==> config.mk <==
export PLATFORM = ihp-sg13g2
export DESIGN_NAME = output_argmax
export DESIGN_NICKNAME = d
export VERILOG_FILES = /design/src/rtl/nn_pkg.sv /design/src/rtl/argmax_cmp_update.sv /design/src/rtl/output_argmax.sv
export SDC_FILE = /design/constraint.sdc
export NUM_CORES = 1
export LEC_CHECK = 0
export BUFFER_PORTS_ARGS = -buffer_cell sg13g2_buf_2
export CELL_PAD_IN_SITES_DETAIL_PLACEMENT = 0
export CELL_PAD_IN_SITES_GLOBAL_PLACEMENT = 1
export CORE_MARGIN = 30
export CORE_UTILIZATION = 46
export CTS_BUF_LIST = sg13g2_buf_8
export DETAILED_ROUTE_END_ITERATION = 8
export GPL_TIMING_DRIVEN = 0
export HOLD_SLACK_MARGIN = 0.02
export PLACE_DENSITY = 0.82
export SETUP_SLACK_MARGIN = 0.05
export SYNTH_ARGS = -nofsm -noshare
export SYNTH_HDL_FRONTEND = slang
export SYNTH_SLANG_ARGS = --single-unit
==> constraint.sdc <==
create_clock -name clk -period 2.4 [get_ports clk]
set_clock_uncertainty 0.15 [all_clocks]
set_input_delay 0.24 -clock clk [delete_from_list [all_inputs] [get_ports clk]]
set_output_delay 0.24 -clock clk [all_outputs]
set_load 0.02 [all_outputs]
==> src/rtl/nn_pkg.sv <==
// Shared types and constants for the neural-network classification path.
package nn_pkg;

    typedef logic signed [15:0] q15_t;

    typedef enum logic [1:0] {
        IDLE,
        ACCUM,
        HOLD
    } argmax_state_e;

    localparam int NN_NUM_CLASSES = 10;

endpackage

==> src/rtl/argmax_cmp_update.sv <==
// Combinational compare/update of the running (best, idx[, second, idx2]) tuple.
// Runner-up tracking is present only when ARGMAX_RUNNER_UP_EN is defined.
module argmax_cmp_update #(
    parameter int DATA_W  = 16,
    parameter int CLASS_W = 4
) (
    input  logic                      first,
    input  logic signed [DATA_W-1:0]  cand,
    input  logic        [CLASS_W-1:0] cand_idx,
    input  logic signed [DATA_W-1:0]  best,
    input  logic        [CLASS_W-1:0] best_idx,
`ifdef ARGMAX_RUNNER_UP_EN
    input  logic                      has_second,
    input  logic signed [DATA_W-1:0]  second,
    input  logic        [CLASS_W-1:0] second_idx,
    output logic signed [DATA_W-1:0]  second_nxt,
    output logic        [CLASS_W-1:0] second_idx_nxt,
`endif
    output logic signed [DATA_W-1:0]  best_nxt,
    output logic        [CLASS_W-1:0] best_idx_nxt
);

    always_comb begin
        best_nxt     = best;
        best_idx_nxt = best_idx;
`ifdef ARGMAX_RUNNER_UP_EN
        second_nxt     = second;
        second_idx_nxt = second_idx;
`endif
        if (first) begin
            best_nxt     = cand;
            best_idx_nxt = '0;
`ifdef ARGMAX_RUNNER_UP_EN
            // Mirror the first beat so a one-beat frame reports a zero margin.
            second_nxt     = cand;
            second_idx_nxt = '0;
`endif
        end else if (cand > best) begin
            best_nxt     = cand;
            best_idx_nxt = cand_idx;
`ifdef ARGMAX_RUNNER_UP_EN
            second_nxt     = best;
            second_idx_nxt = best_idx;
`endif
        end
`ifdef ARGMAX_RUNNER_UP_EN
        else if (!has_second || (cand > second)) begin
            second_nxt     = cand;
            second_idx_nxt = cand_idx;
        end
`endif
    end

endmodule

==> src/rtl/output_argmax.sv <==
// Streaming argmax over one frame of output-layer results with a held valid/ready result.
// Optional runner-up class and margin outputs: define ARGMAX_RUNNER_UP_EN.
module output_argmax
    import nn_pkg::*;
#(
    parameter int NUM_CLASSES = NN_NUM_CLASSES,
    parameter int CLASS_W     = 4,
    parameter int DATA_W      = 16
) (
    input  logic                      clk,
    input  logic                      rst_n,
    input  logic                      in_valid,
    output logic                      in_ready,
    input  logic signed [DATA_W-1:0]  in_data,
    input  logic                      in_last,
    output logic                      out_valid,
    input  logic                      out_ready,
    output logic        [CLASS_W-1:0] out_class,
    output logic        [DATA_W-1:0]  out_score,
`ifdef ARGMAX_RUNNER_UP_EN
    output logic        [CLASS_W-1:0] out_class2,
    output logic        [DATA_W:0]    out_margin,
`endif
    output logic                      out_err
);

    localparam int CNT_W = CLASS_W + 1;
    localparam logic [DATA_W-1:0] SCORE_MIN = {1'b1, {(DATA_W-1){1'b0}}};

    argmax_state_e state, state_next;

    logic                      accept;
    logic                      first;
    logic                      at_len;
    logic                      frame_end;
    logic                      frame_err;
    logic        [CNT_W-1:0]   count;
    logic        [CNT_W-1:0]   beat_cnt;
    logic        [CNT_W-1:0]   count_next;
    logic signed [DATA_W-1:0]  best, best_nxt;
    logic        [CLASS_W-1:0] idx, idx_nxt;
`ifdef ARGMAX_RUNNER_UP_EN
    logic signed [DATA_W-1:0]  second, second_nxt;
    logic        [CLASS_W-1:0] idx2, idx2_nxt;
    logic                      has_second;
`endif

    assign in_ready  = (state != HOLD);
    assign out_valid = (state == HOLD);
    assign accept    = in_valid && in_ready;
    assign first     = (state == IDLE);

    // IDLE starts a fresh frame regardless of the stale count left by the last one.
    assign beat_cnt   = first ? '0 : count;
    assign count_next = beat_cnt + 1'b1;
    assign at_len     = (count_next == CNT_W'(NUM_CLASSES));
    assign frame_end  = accept && (in_last || at_len);
    assign frame_err  = (in_last != at_len);
`ifdef ARGMAX_RUNNER_UP_EN
    assign has_second = (beat_cnt >= CNT_W'(2));
`endif

    argmax_cmp_update #(
        .DATA_W  (DATA_W),
        .CLASS_W (CLASS_W)
    ) u_cmp (
        .first          (first),
        .cand           (in_data),
        .cand_idx       (beat_cnt[CLASS_W-1:0]),
        .best           (best),
        .best_idx       (idx),
`ifdef ARGMAX_RUNNER_UP_EN
        .has_second     (has_second),
        .second         (second),
        .second_idx     (idx2),
        .second_nxt     (second_nxt),
        .second_idx_nxt (idx2_nxt),
`endif
        .best_nxt       (best_nxt),
        .best_idx_nxt   (idx_nxt)
    );

    always_ff @(posedge clk or negedge rst_n) begin
        if (!rst_n) begin
            state <= IDLE;
        end else begin
            state <= state_next;
        end
    end

    always_comb begin
        state_next = state;
        case (state)
            IDLE:    if (accept) state_next = frame_end ? HOLD : ACCUM;
            ACCUM:   if (frame_end) state_next = HOLD;
            HOLD:    if (out_ready) state_next = IDLE;
            default: state_next = IDLE;
        endcase
    end

    always_ff @(posedge clk or negedge rst_n) begin
        if (!rst_n) begin
            count     <= '0;
            best      <= SCORE_MIN;
            idx       <= '0;
            out_class <= '0;
            out_score <= '0;
            out_err   <= 1'b0;
`ifdef ARGMAX_RUNNER_UP_EN
            second     <= SCORE_MIN;
            idx2       <= '0;
            out_class2 <= '0;
            out_margin <= '0;
`endif
        end else if (accept) begin
            count <= count_next;
            best  <= best_nxt;
            idx   <= idx_nxt;
`ifdef ARGMAX_RUNNER_UP_EN
            second <= second_nxt;
            idx2   <= idx2_nxt;
`endif
            if (frame_end) begin
                out_class <= idx_nxt;
                out_score <= best_nxt;
                out_err   <= frame_err;
`ifdef ARGMAX_RUNNER_UP_EN
                out_class2 <= idx2_nxt;
                out_margin <= {best_nxt[DATA_W-1], best_nxt} - {second_nxt[DATA_W-1], second_nxt};
`endif
            end
        end
    end

endmodule

==> summary.md, run 1 <==
| Metric | Value |
|---|---|
| Syn Inst Count | `310` |
| Number of clock buffers inserted by TritonCTS | `9` |
| Maximum operating frequency | `462 MHz` |
| Sink count of the clock tree | `48` |
| Starting density of the core | `0.469` |
| Final worst-path cycle share | `0.902` |
| Largest net degree at the start of global routing | `9` |
| Via count | `2,356` |
| Summed area of non-filler cells in the final layout | `0.00572 mm^2` |
| Final Net Count | `410` |
| Mean instance size in the synthesized netlist | `15.9 um^2` |
| PortBufs | `43` |
| Type of the worst setup path | `flip-flop to flip-flop` |
| Tap cells | `0` |
| Die H | `164 um` |
| Distinct cell type count after synthesis | `28` |
| Endpoints failing setup | `0` |
| Drc violations | `0` |
| Number of hold violations in the final report | `0` |
| Post-synthesis sequential area ratio | `0.477` |
| Total inserted antenna cells | `0` |
| Status | `complete, no violations` |
| Growth of design area from synthesis to finish | `16.0%` |
| Floorplan die width | `164 um` |
| First-pass GRT wire length | `16,400 um` |
| Die Area | `0.0268 mm^2` |
| Fraction of layout instances using a drive strength above 1 | `0.152` |
| Gp weighted congestion | `0.506` |
| Clock tree from TritonCTS | `built` |
| Highest-delay cell along the critical path | `or4_1` |
| Bufs on Longest Clock Path | `2` |
| Core Area | `0.0105 mm^2` |
| List of cells traversed by the critical path | `xor2_1 > nor4_2 > nand3b_1 > or4_1 > nand3_1 > buf_2 > nand4_1 > buf_4 > buf_2 > buf_8 > buf_2 > mux2_1` |
| Number of placement rows | `27` |
| Via count normalized by instance count | `6.09` |
| Clock slew at reported path FFs | `30 ps` |
| CP max stage delay | `260 ps` |
| Crit path required time | `2310 ps` |
| Total overflow reported by the global router | `0` |
| Via count of the first global-routing pass | `2,544` |
| Post-synth net total | `331` |
| Post-CTS setup-driven buffer insertion count | `0` |
| Number of H-tree levels | `3` |
| Cell Area, Synth | `0.00494 mm^2` |
| Instance area at placement | `0.00551 mm^2` |
| Drt total wl | `10,600 um` |
| Number of max-cap violations | `0` |
| Most frequently used flop master after synthesis | `dfrbpq_1` |
| Cts-stage hold buffer count | `0` |
| Post-DP HPWL | `8460 um` |
| Pin slew with the least headroom to its limit | `392 ps` |
| Hold path cells | `2` |
| Setup repair after global routing missed its margin | `false` |
| Leakage power total | `329 nW` |
| Overall global routing resource usage | `0.0549` |
| WL/cell | `27.5 um` |
| Top-level I/O count | `44` |
| Initial DRT Pass Iterations | `4` |
| Maximum fanout along the worst path | `8` |
| Iteration-0 DRC count of the detailed router | `130` |
| Setup crit end kind | `flip-flop` |
| Number of max-fanout violations in the final report | `0` |
| Initial antenna violation count | `0` |
| Final critical-path required period | `2170 ps` |
| Hold crit path type | `input port to flip-flop` |
| Final Slew Violations | `0` |
| Clock latency at the later pin of the worst-skew pair | `180 ps` |
| Root Buffer | `buf_8` |
| Ys Warns | `1` |
| Cell repeated most along the worst path | `buf_2` |
| Power Dens Cells | `466 mW/mm^2` |
| Post-DRT Antenna Nets | `0` |
| Peak supply drop | `5160 uV` |
| Startpoint type of the worst setup path | `flip-flop` |
| Cells on worst reg2reg path | `12` |
| Worst-case setup slack after placement | `-57.0 ps` |
| Relative slew slack | `0.844` |
| Worst Setup Slack, final | `235 ps` |
| Post-route total power | `2.67 mW` |
| Arr. time, crit path | `2070 ps` |
| Post-synthesis register bit count | `48` |
path summary, 6_finish.rpt:
| check | startpoint | endpoint | slack [ps] |
|---|---|---|---|
| min in group asynchronous | rst_n | out_score[9] | 290 |
| min reg2reg | out_score[2] | out_score[2] | 150 |
| max reg2reg | best[13] | best[12] | 230 |
| min | out_ready | state[1] | 50 |
| max | best[13] | best[12] | 230 |
| max in group asynchronous | rst_n | out_score[5] | 1500 |
power breakdown:
part           internal, mW  total (mW)  switching, mW
Sequential             1.37        1.48          0.111
Clock                 0.276       0.476          0.200
Combinational         0.334       0.711          0.377
worst max-delay path, delay by kind of cell (launching register included):
kind / cells / cell delay, ps
muxes: 1 / 150
and+or+nand+nor: 5 / 770
xor gates and xnor gates: 1 / 140
buffers and inverters: 5 / 630
DFF: 1 / 210
cell usage after synthesis (9+ instances only):
cell type,number,share of area
a21o_1,9,0.023
a21oi_1,31,0.057
a22oi_1,18,0.040
buf_1,16,0.024
dfrbpq_1,48,0.48
inv_1,37,0.041
mux2_1,20,0.074
nand2_1,13,0.019
nand2b_1,15,0.028
nor2b_1,14,0.026
o21ai_1,30,0.055
registers in the layout, summed over array words and instances (netlist names):
register   cells
best          16
out_score     16
count          5
idx            4
out_class      4
state          2
out_err        1
per-layer routing:
metal	track usage	wire (um)	vias to the layer above
Metal1	-	-	1265
Metal2	0.130	5240	1050
Metal3	0.0932	5120	41
Metal4	0	272	0
Metal5	0	0	-
stage by stage:
stage	utilization	TNS, ps	std cells	hold WS (ps)
after floorplan	-	0	310	117
after global placement	0.506	0	353	134
after detailed placement	0.523	-338	378	139
after CTS	0.543	0	387	41.0
after global routing	0.543	0	387	39.7
final	0.543	0	387	50.4
cell families (layout without fill, tap and decap cells):
group                     Yosys count  count (layout)  synth area share
and+or+nand+nor                    85              85             0.164
xor gates and xnor gates            8               8            0.0235
DFF                                48              48             0.477
muxes                              20              20            0.0735
AOI/OAI and AO/OA                  92              92             0.187
buffers and inverters              57             134            0.0757
layout make-up:
class	instances	area, um^2
sequential	48	2350
timing repair buffer	68	575
multi-input combinational	205	2210
buffer	20	172
inverter	37	201
clock buffer	9	212
fill	605	4810
layout by cell type, fill, tap and decap left out, types with 2 or more instances in the layout:
cell type,n
a21o_1,9
a21oi_1,31
a221oi_1,4
a22oi_1,18
and2_1,7
and4_1,5
buf_1,39
buf_2,47
buf_8,10
dfrbpq_1,48
inv_1,37
mux2_1,20
nand2_1,13
nand2b_1,15
nand3_1,7
nand3b_1,2
nand4_1,7
nor2_1,7
nor2b_1,14
nor4_1,3
o21ai_1,30
or2_1,2
xor2_1,7
repair_timing:
| action | in CTS | in global routing |
|---|---|---|
| gates resized for setup | 1 | 1 |
| pin swaps | 0 | 0 |
| endpoints found under the setup margin | 1 | 6 |
(Power assumes the default switching activity.)
==> inputs of run 2 (changes only) <==
--- a/config.mk
+++ b/config.mk
@@ -8,7 +8,7 @@
 export BUFFER_PORTS_ARGS = -buffer_cell sg13g2_buf_2
 export CELL_PAD_IN_SITES_DETAIL_PLACEMENT = 0
 export CELL_PAD_IN_SITES_GLOBAL_PLACEMENT = 1
-export CORE_MARGIN = 30
+export CORE_MARGIN = 24
 export CORE_UTILIZATION = 46
 export CTS_BUF_LIST = sg13g2_buf_8
 export DETAILED_ROUTE_END_ITERATION = 8
==> run 2 against run 1 <==
Net effect: maximum frequency is 1.3% lower; sequential power is essentially flat; first-iteration DRC count is 14% higher; hold slack better by 11 ps; sequential share of layout area fell by 0.12 points; final area is 0.29% higher; via count increased by 4.1%; die area decreased by 14%; final cell count rose by 0.52%; core utilization up 2.3 points; count of clock-buffer cells in the layout unchanged; largest cell class unchanged; highest routed layer is now Metal5.
==> summary.md, run 2 (synthesis gave the netlist of run 1 again) <==
| Metric | Value |
|---|---|
| Status | `complete, no violations (unchanged)` |
| Final worst-path cycle share | `0.914 (was 0.902)` |
| Crit path required time | `2300 ps (was 2310 ps)` |
| Setup repair after global routing missed its margin | `false (unchanged)` |
| Cts-stage hold buffer count | `0 (unchanged)` |
| Number of H-tree levels | `3 (unchanged)` |
| Bufs on Longest Clock Path | `2 (unchanged)` |
| Startpoint type of the worst setup path | `flip-flop (unchanged)` |
| Clock latency at the later pin of the worst-skew pair | `170 ps (was 180 ps)` |
| Fraction of layout instances using a drive strength above 1 | `0.154 (was 0.152)` |
| Iteration-0 DRC count of the detailed router | `148 (was 130)` |
| Hold path cells | `2 (unchanged)` |
| Starting density of the core | `0.487 (was 0.469)` |
| Number of max-cap violations | `0 (unchanged)` |
| Sum of negative setup slack | `0 ps (unchanged)` |
| Core Util, Final | `0.566 (was 0.543)` |
| Arr. time, crit path | `2100 ps (was 2070 ps)` |
| Die H | `152 um (was 164 um)` |
| Drt total wl | `10,600 um (about the same)` |
| Setup crit end kind | `flip-flop (unchanged)` |
| Via count of the first global-routing pass | `2,604 (was 2,544)` |
| Type of the worst setup path | `flip-flop to flip-flop (unchanged)` |
| Largest registers | `best x16, out_score x16, count x5 (unchanged)` |
| Die Area | `0.0230 mm^2 (was 0.0268 mm^2)` |
| Leakage power total | `300 nW (was 329 nW)` |
| Final Slew Violations | `0 (unchanged)` |
| Gp weighted congestion | `0.497 (was 0.506)` |
| Post-route insts no fill | `389 (was 387)` |
| First-pass GRT wire length | `16,800 um (was 16,400 um)` |
| Relative slew slack | `0.847 (was 0.844)` |
| Floorplan die width | `152 um (was 164 um)` |
| Total inserted antenna cells | `0 (unchanged)` |
| Initial DRT Pass Iterations | `4 (unchanged)` |
| Number of hold violations in the final report | `0 (unchanged)` |
| Number of placement rows | `26 (was 27)` |
| Family with the most delay on the worst path | `simple AND/OR/NAND/NOR gates (unchanged)` |
| Cell total after placement | `379 (was 378)` |
| PortBufs | `43 (unchanged)` |
| Peak supply drop | `4140 uV (was 5160 uV)` |
| Final critical-path required period | `2190 ps (was 2170 ps)` |
| Pin slew with the least headroom to its limit | `384 ps (was 392 ps)` |
| Count of cell instances traversed by the critical path | `12 (unchanged)` |
| Top Layer Used | `Metal5 (was Metal4)` |
| Sink count of the clock tree | `48 (unchanged)` |
| Drc violations | `0 (unchanged)` |
| Worst slack on hold paths | `61.7 ps (was 50.4 ps)` |
| Maximum fanout along the worst path | `8 (unchanged)` |
| Highest-delay cell along the critical path | `or4_1 (unchanged)` |
| Length of routed Metal4 wiring | `290 um (was 272 um)` |
| Root Buffer | `buf_8 (unchanged)` |
| Post-route total power | `2.67 mW (about the same)` |
| WL/cell | `27.3 um (was 27.5 um)` |
| Most frequent cells in the layout | `buf_2 (48), dfrbpq_1 (48), buf_1 (40) (was dfrbpq_1 (48), buf_2 (47), buf_1 (39))` |
| Cell repeated most along the worst path | `buf_2 (unchanged)` |
| Maximum operating frequency | `456 MHz (was 462 MHz)` |
| Final Net Count | `412 (was 410)` |
| Initial antenna violation count | `0 (unchanged)` |
| Via count | `2,453 (was 2,356)` |
| Top-level I/O count | `44 (unchanged)` |
| Routed length on Metal2 | `5410 um (was 5240 um)` |
| Total overflow reported by the global router | `0 (unchanged)` |
| CP max stage delay | `270 ps (was 260 ps)` |
| Hold crit path type | `input port to flip-flop (unchanged)` |
| Tap cells | `0 (unchanged)` |
| Number of clock buffers inserted by TritonCTS | `9 (unchanged)` |
| Largest net degree at the start of global routing | `9 (unchanged)` |
| Overall global routing resource usage | `0.0635 (was 0.0549)` |
| Clock slew at reported path FFs | `30 ps (about the same)` |
| Post-DP HPWL | `8400 um (was 8460 um)` |
| Clock tree from TritonCTS | `built (unchanged)` |
| Cells on worst reg2reg path | `12 (unchanged)` |
| Number of max-fanout violations in the final report | `0 (unchanged)` |
| Critical path buffers and inverters | `5 (unchanged)` |
| List of cells traversed by the critical path | `xor2_1 > nor4_2 > nand3b_1 > or4_1 > nand3_1 > buf_2 > nand4_1 > buf_4 > buf_2 > buf_8 > buf_2 > mux2_1 (unchanged)` |
| Growth of design area from synthesis to finish | `16.3% (was 16.0%)` |
| Endpoints failing setup | `0 (unchanged)` |
| Power Dens Cells | `465 mW/mm^2 (was 466 mW/mm^2)` |
| Via count normalized by instance count | `6.31 (was 6.09)` |
| Core Area | `0.0101 mm^2 (was 0.0105 mm^2)` |
| Post-DRT Antenna Nets | `0 (unchanged)` |
| Total length of routed Metal3 wires | `4920 um (was 5120 um)` |
==> run 2: layout make-up <==
class / count / area [um^2]
Multi-Input combinational cell: 205 / 2210
Sequential cell: 48 / 2350
Timing Repair Buffer: 70 / 590
Inverter: 37 / 201
Fill cell: 590 / 4400
Buffer: 20 / 174
Clock buffer: 9 / 212
==> run 2: path summary, 6_finish.rpt <==
check | endpoint | slack, ps | from
worst max-delay path | best[13] | 210 | best[13]
worst min-delay path | state[1] | 60 | out_ready
worst max register to register | best[13] | 210 | best[13]
worst min register to register | out_score[0] | 150 | out_score[0]
max in group asynchronous | out_score[3] | 1400 | rst_n
min in group asynchronous | out_score[1] | 380 | rst_n
==> run 2: where the power goes <==
group | switching (mW) | internal, mW
registers | 0.114 | 1.37
clock network | 0.194 | 0.276
logic | 0.382 | 0.336
==> run 2: metrics by stage <==
step | area [um^2] | worst slack [ps]
after floorplan | 4940 | 680
after global placement | 5330 | 345
after detailed placement | 5510 | -69.9
after CTS | 5730 | 123
after global routing | 5740 | 51.9
final | 5740 | 206
==> run 2: what timing repair did <==
action / CTS / global route
pin swaps: 0 / 1
setup buffers: 0 / 1
setup endpoints to repair: 4 / 8
resized for setup: 1 / 2
==> run 2: per-layer routing <==
layer	up-vias	global-route usage
Metal5	-	0
Metal4	2	0.00135
Metal3	49	0.106
Metal2	1127	0.151
Metal1	1275	-
==> inputs of run 3 (changes only) <==
--- a/config.mk
+++ b/config.mk
@@ -6,16 +6,13 @@
 export NUM_CORES = 1
 export LEC_CHECK = 0
 export BUFFER_PORTS_ARGS = -buffer_cell sg13g2_buf_2
-export CELL_PAD_IN_SITES_DETAIL_PLACEMENT = 0
-export CELL_PAD_IN_SITES_GLOBAL_PLACEMENT = 1
 export CORE_MARGIN = 24
-export CORE_UTILIZATION = 46
+export CORE_UTILIZATION = 55
 export CTS_BUF_LIST = sg13g2_buf_8
 export DETAILED_ROUTE_END_ITERATION = 8
 export GPL_TIMING_DRIVEN = 0
 export HOLD_SLACK_MARGIN = 0.02
-export PLACE_DENSITY = 0.82
-export SETUP_SLACK_MARGIN = 0.05
+export PLACE_DENSITY = 0.79
 export SYNTH_ARGS = -nofsm -noshare
 export SYNTH_HDL_FRONTEND = slang
 export SYNTH_SLANG_ARGS = --single-unit
==> run 3 against run 2 <==
Net effect: global-route usage is 0.74 points higher; first-iteration DRC count is 14% higher; non-clock buffer count is 2 lower; largest power group unchanged; highest routed layer is now Metal4; final area is 0.28% lower; largest cell class unchanged; critical path type unchanged; sequential share of layout area is 0.12 points higher.
==> summary.md, run 3 (synthesis gave the netlist of run 1 again) <==
| Metric | Value |
|---|---|
| Setup crit end kind | `flip-flop (unchanged)` |
| Starting density of the core | `0.575 (was 0.487)` |
| Peak supply drop | `4120 uV (was 4140 uV)` |
| Die Area | `0.0204 mm^2 (was 0.0230 mm^2)` |
| Iteration-0 DRC count of the detailed router | `169 (was 148)` |
| Clock slew at reported path FFs | `30 ps (about the same)` |
| Top-level I/O count | `44 (unchanged)` |
| Via count of the first global-routing pass | `2,533 (was 2,604)` |
| Crit path required time | `2310 ps (was 2300 ps)` |
| Cell total after placement | `378 (was 379)` |
| List of cells traversed by the critical path | `xor2_1 > nor4_2 > nand3b_1 > or4_1 > nand3_1 > buf_2 > nand4_1 > buf_4 > buf_2 > buf_8 > buf_2 > mux2_1 (unchanged)` |
| Maximum fanout along the worst path | `8 (unchanged)` |
| Relative slew slack | `0.848 (was 0.847)` |
| Overall global routing resource usage | `0.0708 (was 0.0635)` |
| Arr. time, crit path | `2120 ps (was 2100 ps)` |
| WL/cell | `26.3 um (was 27.3 um)` |
| Hold path cells | `2 (unchanged)` |
| Routed length on Metal2 | `5260 um (was 5410 um)` |
| Total overflow reported by the global router | `0 (unchanged)` |
| Number of max-fanout violations in the final report | `0 (unchanged)` |
| Number of fill cells | `430 (was 590)` |
| Final worst-path cycle share | `0.923 (was 0.914)` |
| Cts-stage hold buffer count | `0 (unchanged)` |
| Fraction of layout instances using a drive strength above 1 | `0.152 (was 0.154)` |
| Total length of routed Metal3 wires | `4570 um (was 4920 um)` |
| Die H | `143 um (was 152 um)` |
| Final critical-path required period | `2210 ps (was 2190 ps)` |
| Startpoint type of the worst setup path | `flip-flop (unchanged)` |
| Clock latency at the later pin of the worst-skew pair | `180 ps (was 170 ps)` |
| Post-DP HPWL | `7980 um (was 8400 um)` |
| Initial antenna violation count | `0 (unchanged)` |
| Length of routed Metal4 wiring | `337 um (was 290 um)` |
| Drc violations | `0 (unchanged)` |
| Via count | `2,475 (was 2,453)` |
| Growth of design area from synthesis to finish | `16.0% (was 16.3%)` |
| Tap cells | `0 (unchanged)` |
| Final Slew Violations | `0 (unchanged)` |
| Sink count of the clock tree | `48 (unchanged)` |
| Most common cell after layout, fill and taps aside | `dfrbpq_1` |
| Worst slack on hold paths | `50.1 ps (was 61.7 ps)` |
| Type of the worst setup path | `flip-flop to flip-flop (unchanged)` |
| Number of max-cap violations | `0 (unchanged)` |
| Family with the most delay on the worst path | `simple AND/OR/NAND/NOR gates (unchanged)` |
| Setup repair after global routing missed its margin | `false (unchanged)` |
| Final Net Count | `410 (was 412)` |
| Root Buffer | `buf_8 (unchanged)` |
| Post-DRT Antenna Nets | `0 (unchanged)` |
| Hold crit path type | `input port to flip-flop (unchanged)` |
| Initial DRT Pass Iterations | `4 (unchanged)` |
| PortBufs | `43 (unchanged)` |
| Endpoints failing setup | `0 (unchanged)` |
| Core Area | `0.00858 mm^2 (was 0.0101 mm^2)` |
| Status | `complete, no violations (unchanged)` |
| Floorplan die width | `143 um (was 152 um)` |
| Highest-delay cell along the critical path | `or4_1 (unchanged)` |
| Maximum operating frequency | `452 MHz (was 456 MHz)` |
| Most frequent cells in the layout | `dfrbpq_1 (48), buf_2 (47), buf_1 (39) (was buf_2 (48), dfrbpq_1 (48), buf_1 (40))` |
| Cell repeated most along the worst path | `buf_2 (unchanged)` |
| Drt total wl | `10,200 um (was 10,600 um)` |
| Number of placement rows | `24 (was 26)` |
| Cells on worst reg2reg path | `12 (unchanged)` |
| Number of H-tree levels | `3 (unchanged)` |
| Bufs on Longest Clock Path | `2 (unchanged)` |
| Power Dens Cells | `467 mW/mm^2 (was 465 mW/mm^2)` |
| Post-route total power | `2.67 mW (about the same)` |
| Post-route insts no fill | `387 (was 389)` |
| Number of clock buffers inserted by TritonCTS | `9 (unchanged)` |
| Pin slew with the least headroom to its limit | `382 ps (was 384 ps)` |
| Gp weighted congestion | `0.491 (was 0.497)` |
| Number of hold violations in the final report | `0 (unchanged)` |
| Leakage power total | `212 nW (was 300 nW)` |
| CP max stage delay | `270 ps (about the same)` |
| Total inserted antenna cells | `0 (unchanged)` |
| Via count normalized by instance count | `6.40 (was 6.31)` |
| Count of cell instances traversed by the critical path | `12 (unchanged)` |
| Post-CTS setup-driven buffer insertion count | `0 (unchanged)` |
| First-pass GRT wire length | `16,000 um (was 16,800 um)` |
| Largest net degree at the start of global routing | `9 (unchanged)` |
| Critical path buffers and inverters | `5 (unchanged)` |
| Clock tree from TritonCTS | `built (unchanged)` |
| Largest registers | `best x16, out_score x16, count x5 (unchanged)` |
[run 3: cell types whose count changed in the layout (fill, tap and decap cells not counted)]
| cell | before | now |
|---|---|---|
| buf_2 | 48 | 47 |
| buf_1 | 40 | 39 |
[run 3: area by class of cell]
type / count / area, um^2 / share of cell area
multi-input cells: 205 / 2210 / 0.386
inverters: 37 / 201 / 0.0352
flip-flops and latches: 48 / 2350 / 0.411
clock buffers: 9 / 212 / 0.0371
plain buffers: 20 / 172 / 0.0301
repair buffers: 68 / 575 / 0.101
[run 3: path summary, 6_finish.rpt]
check                             startpoint      endpoint  slack (ps)
worst max-delay path                best[13]      best[12]         190
worst min-delay path               out_ready      state[1]          50
worst min register to register  out_score[0]  out_score[0]         150
min in group asynchronous              rst_n       best[7]         260
worst max register to register      best[13]      best[12]         190
max in group asynchronous              rst_n        idx[1]        1530
[run 3: stage by stage]
step	utilization	setup TNS (ps)	cell area, um^2	setup WS, ps
3_5_place_dp	0.642	-352	5510	-56.5
2_1_floorplan	-	0	4940	680
4_1_cts	0.667	0	5720	32.9
3_3_place_gp	0.621	0	5330	389
5_1_grt	0.667	0	5720	60.9
6_report	0.667	0	5720	185
[run 3: per-layer routing]
layer   vias to the layer above  part of all wire  GRT usage
Metal1                     1272                 -          -
Metal2                     1147              0.52      0.181
Metal3                       56              0.45      0.110
Metal4                        0             0.033   0.000230
Metal5                        -                 0          0
[run 3: what timing repair did]
| item | CTS | global route |
|---|---|---|
| gates resized for setup | 0 | 2 |
| hold endpoints to repair | 0 | 0 |
| endpoints found under the setup margin | 0 | 8 |
[run 3: power breakdown]
part	total [mW]	internal, mW	switching, mW
Clock	0.470	0.275	0.195
Combinational	0.715	0.334	0.381
Sequential	1.49	1.37	0.117
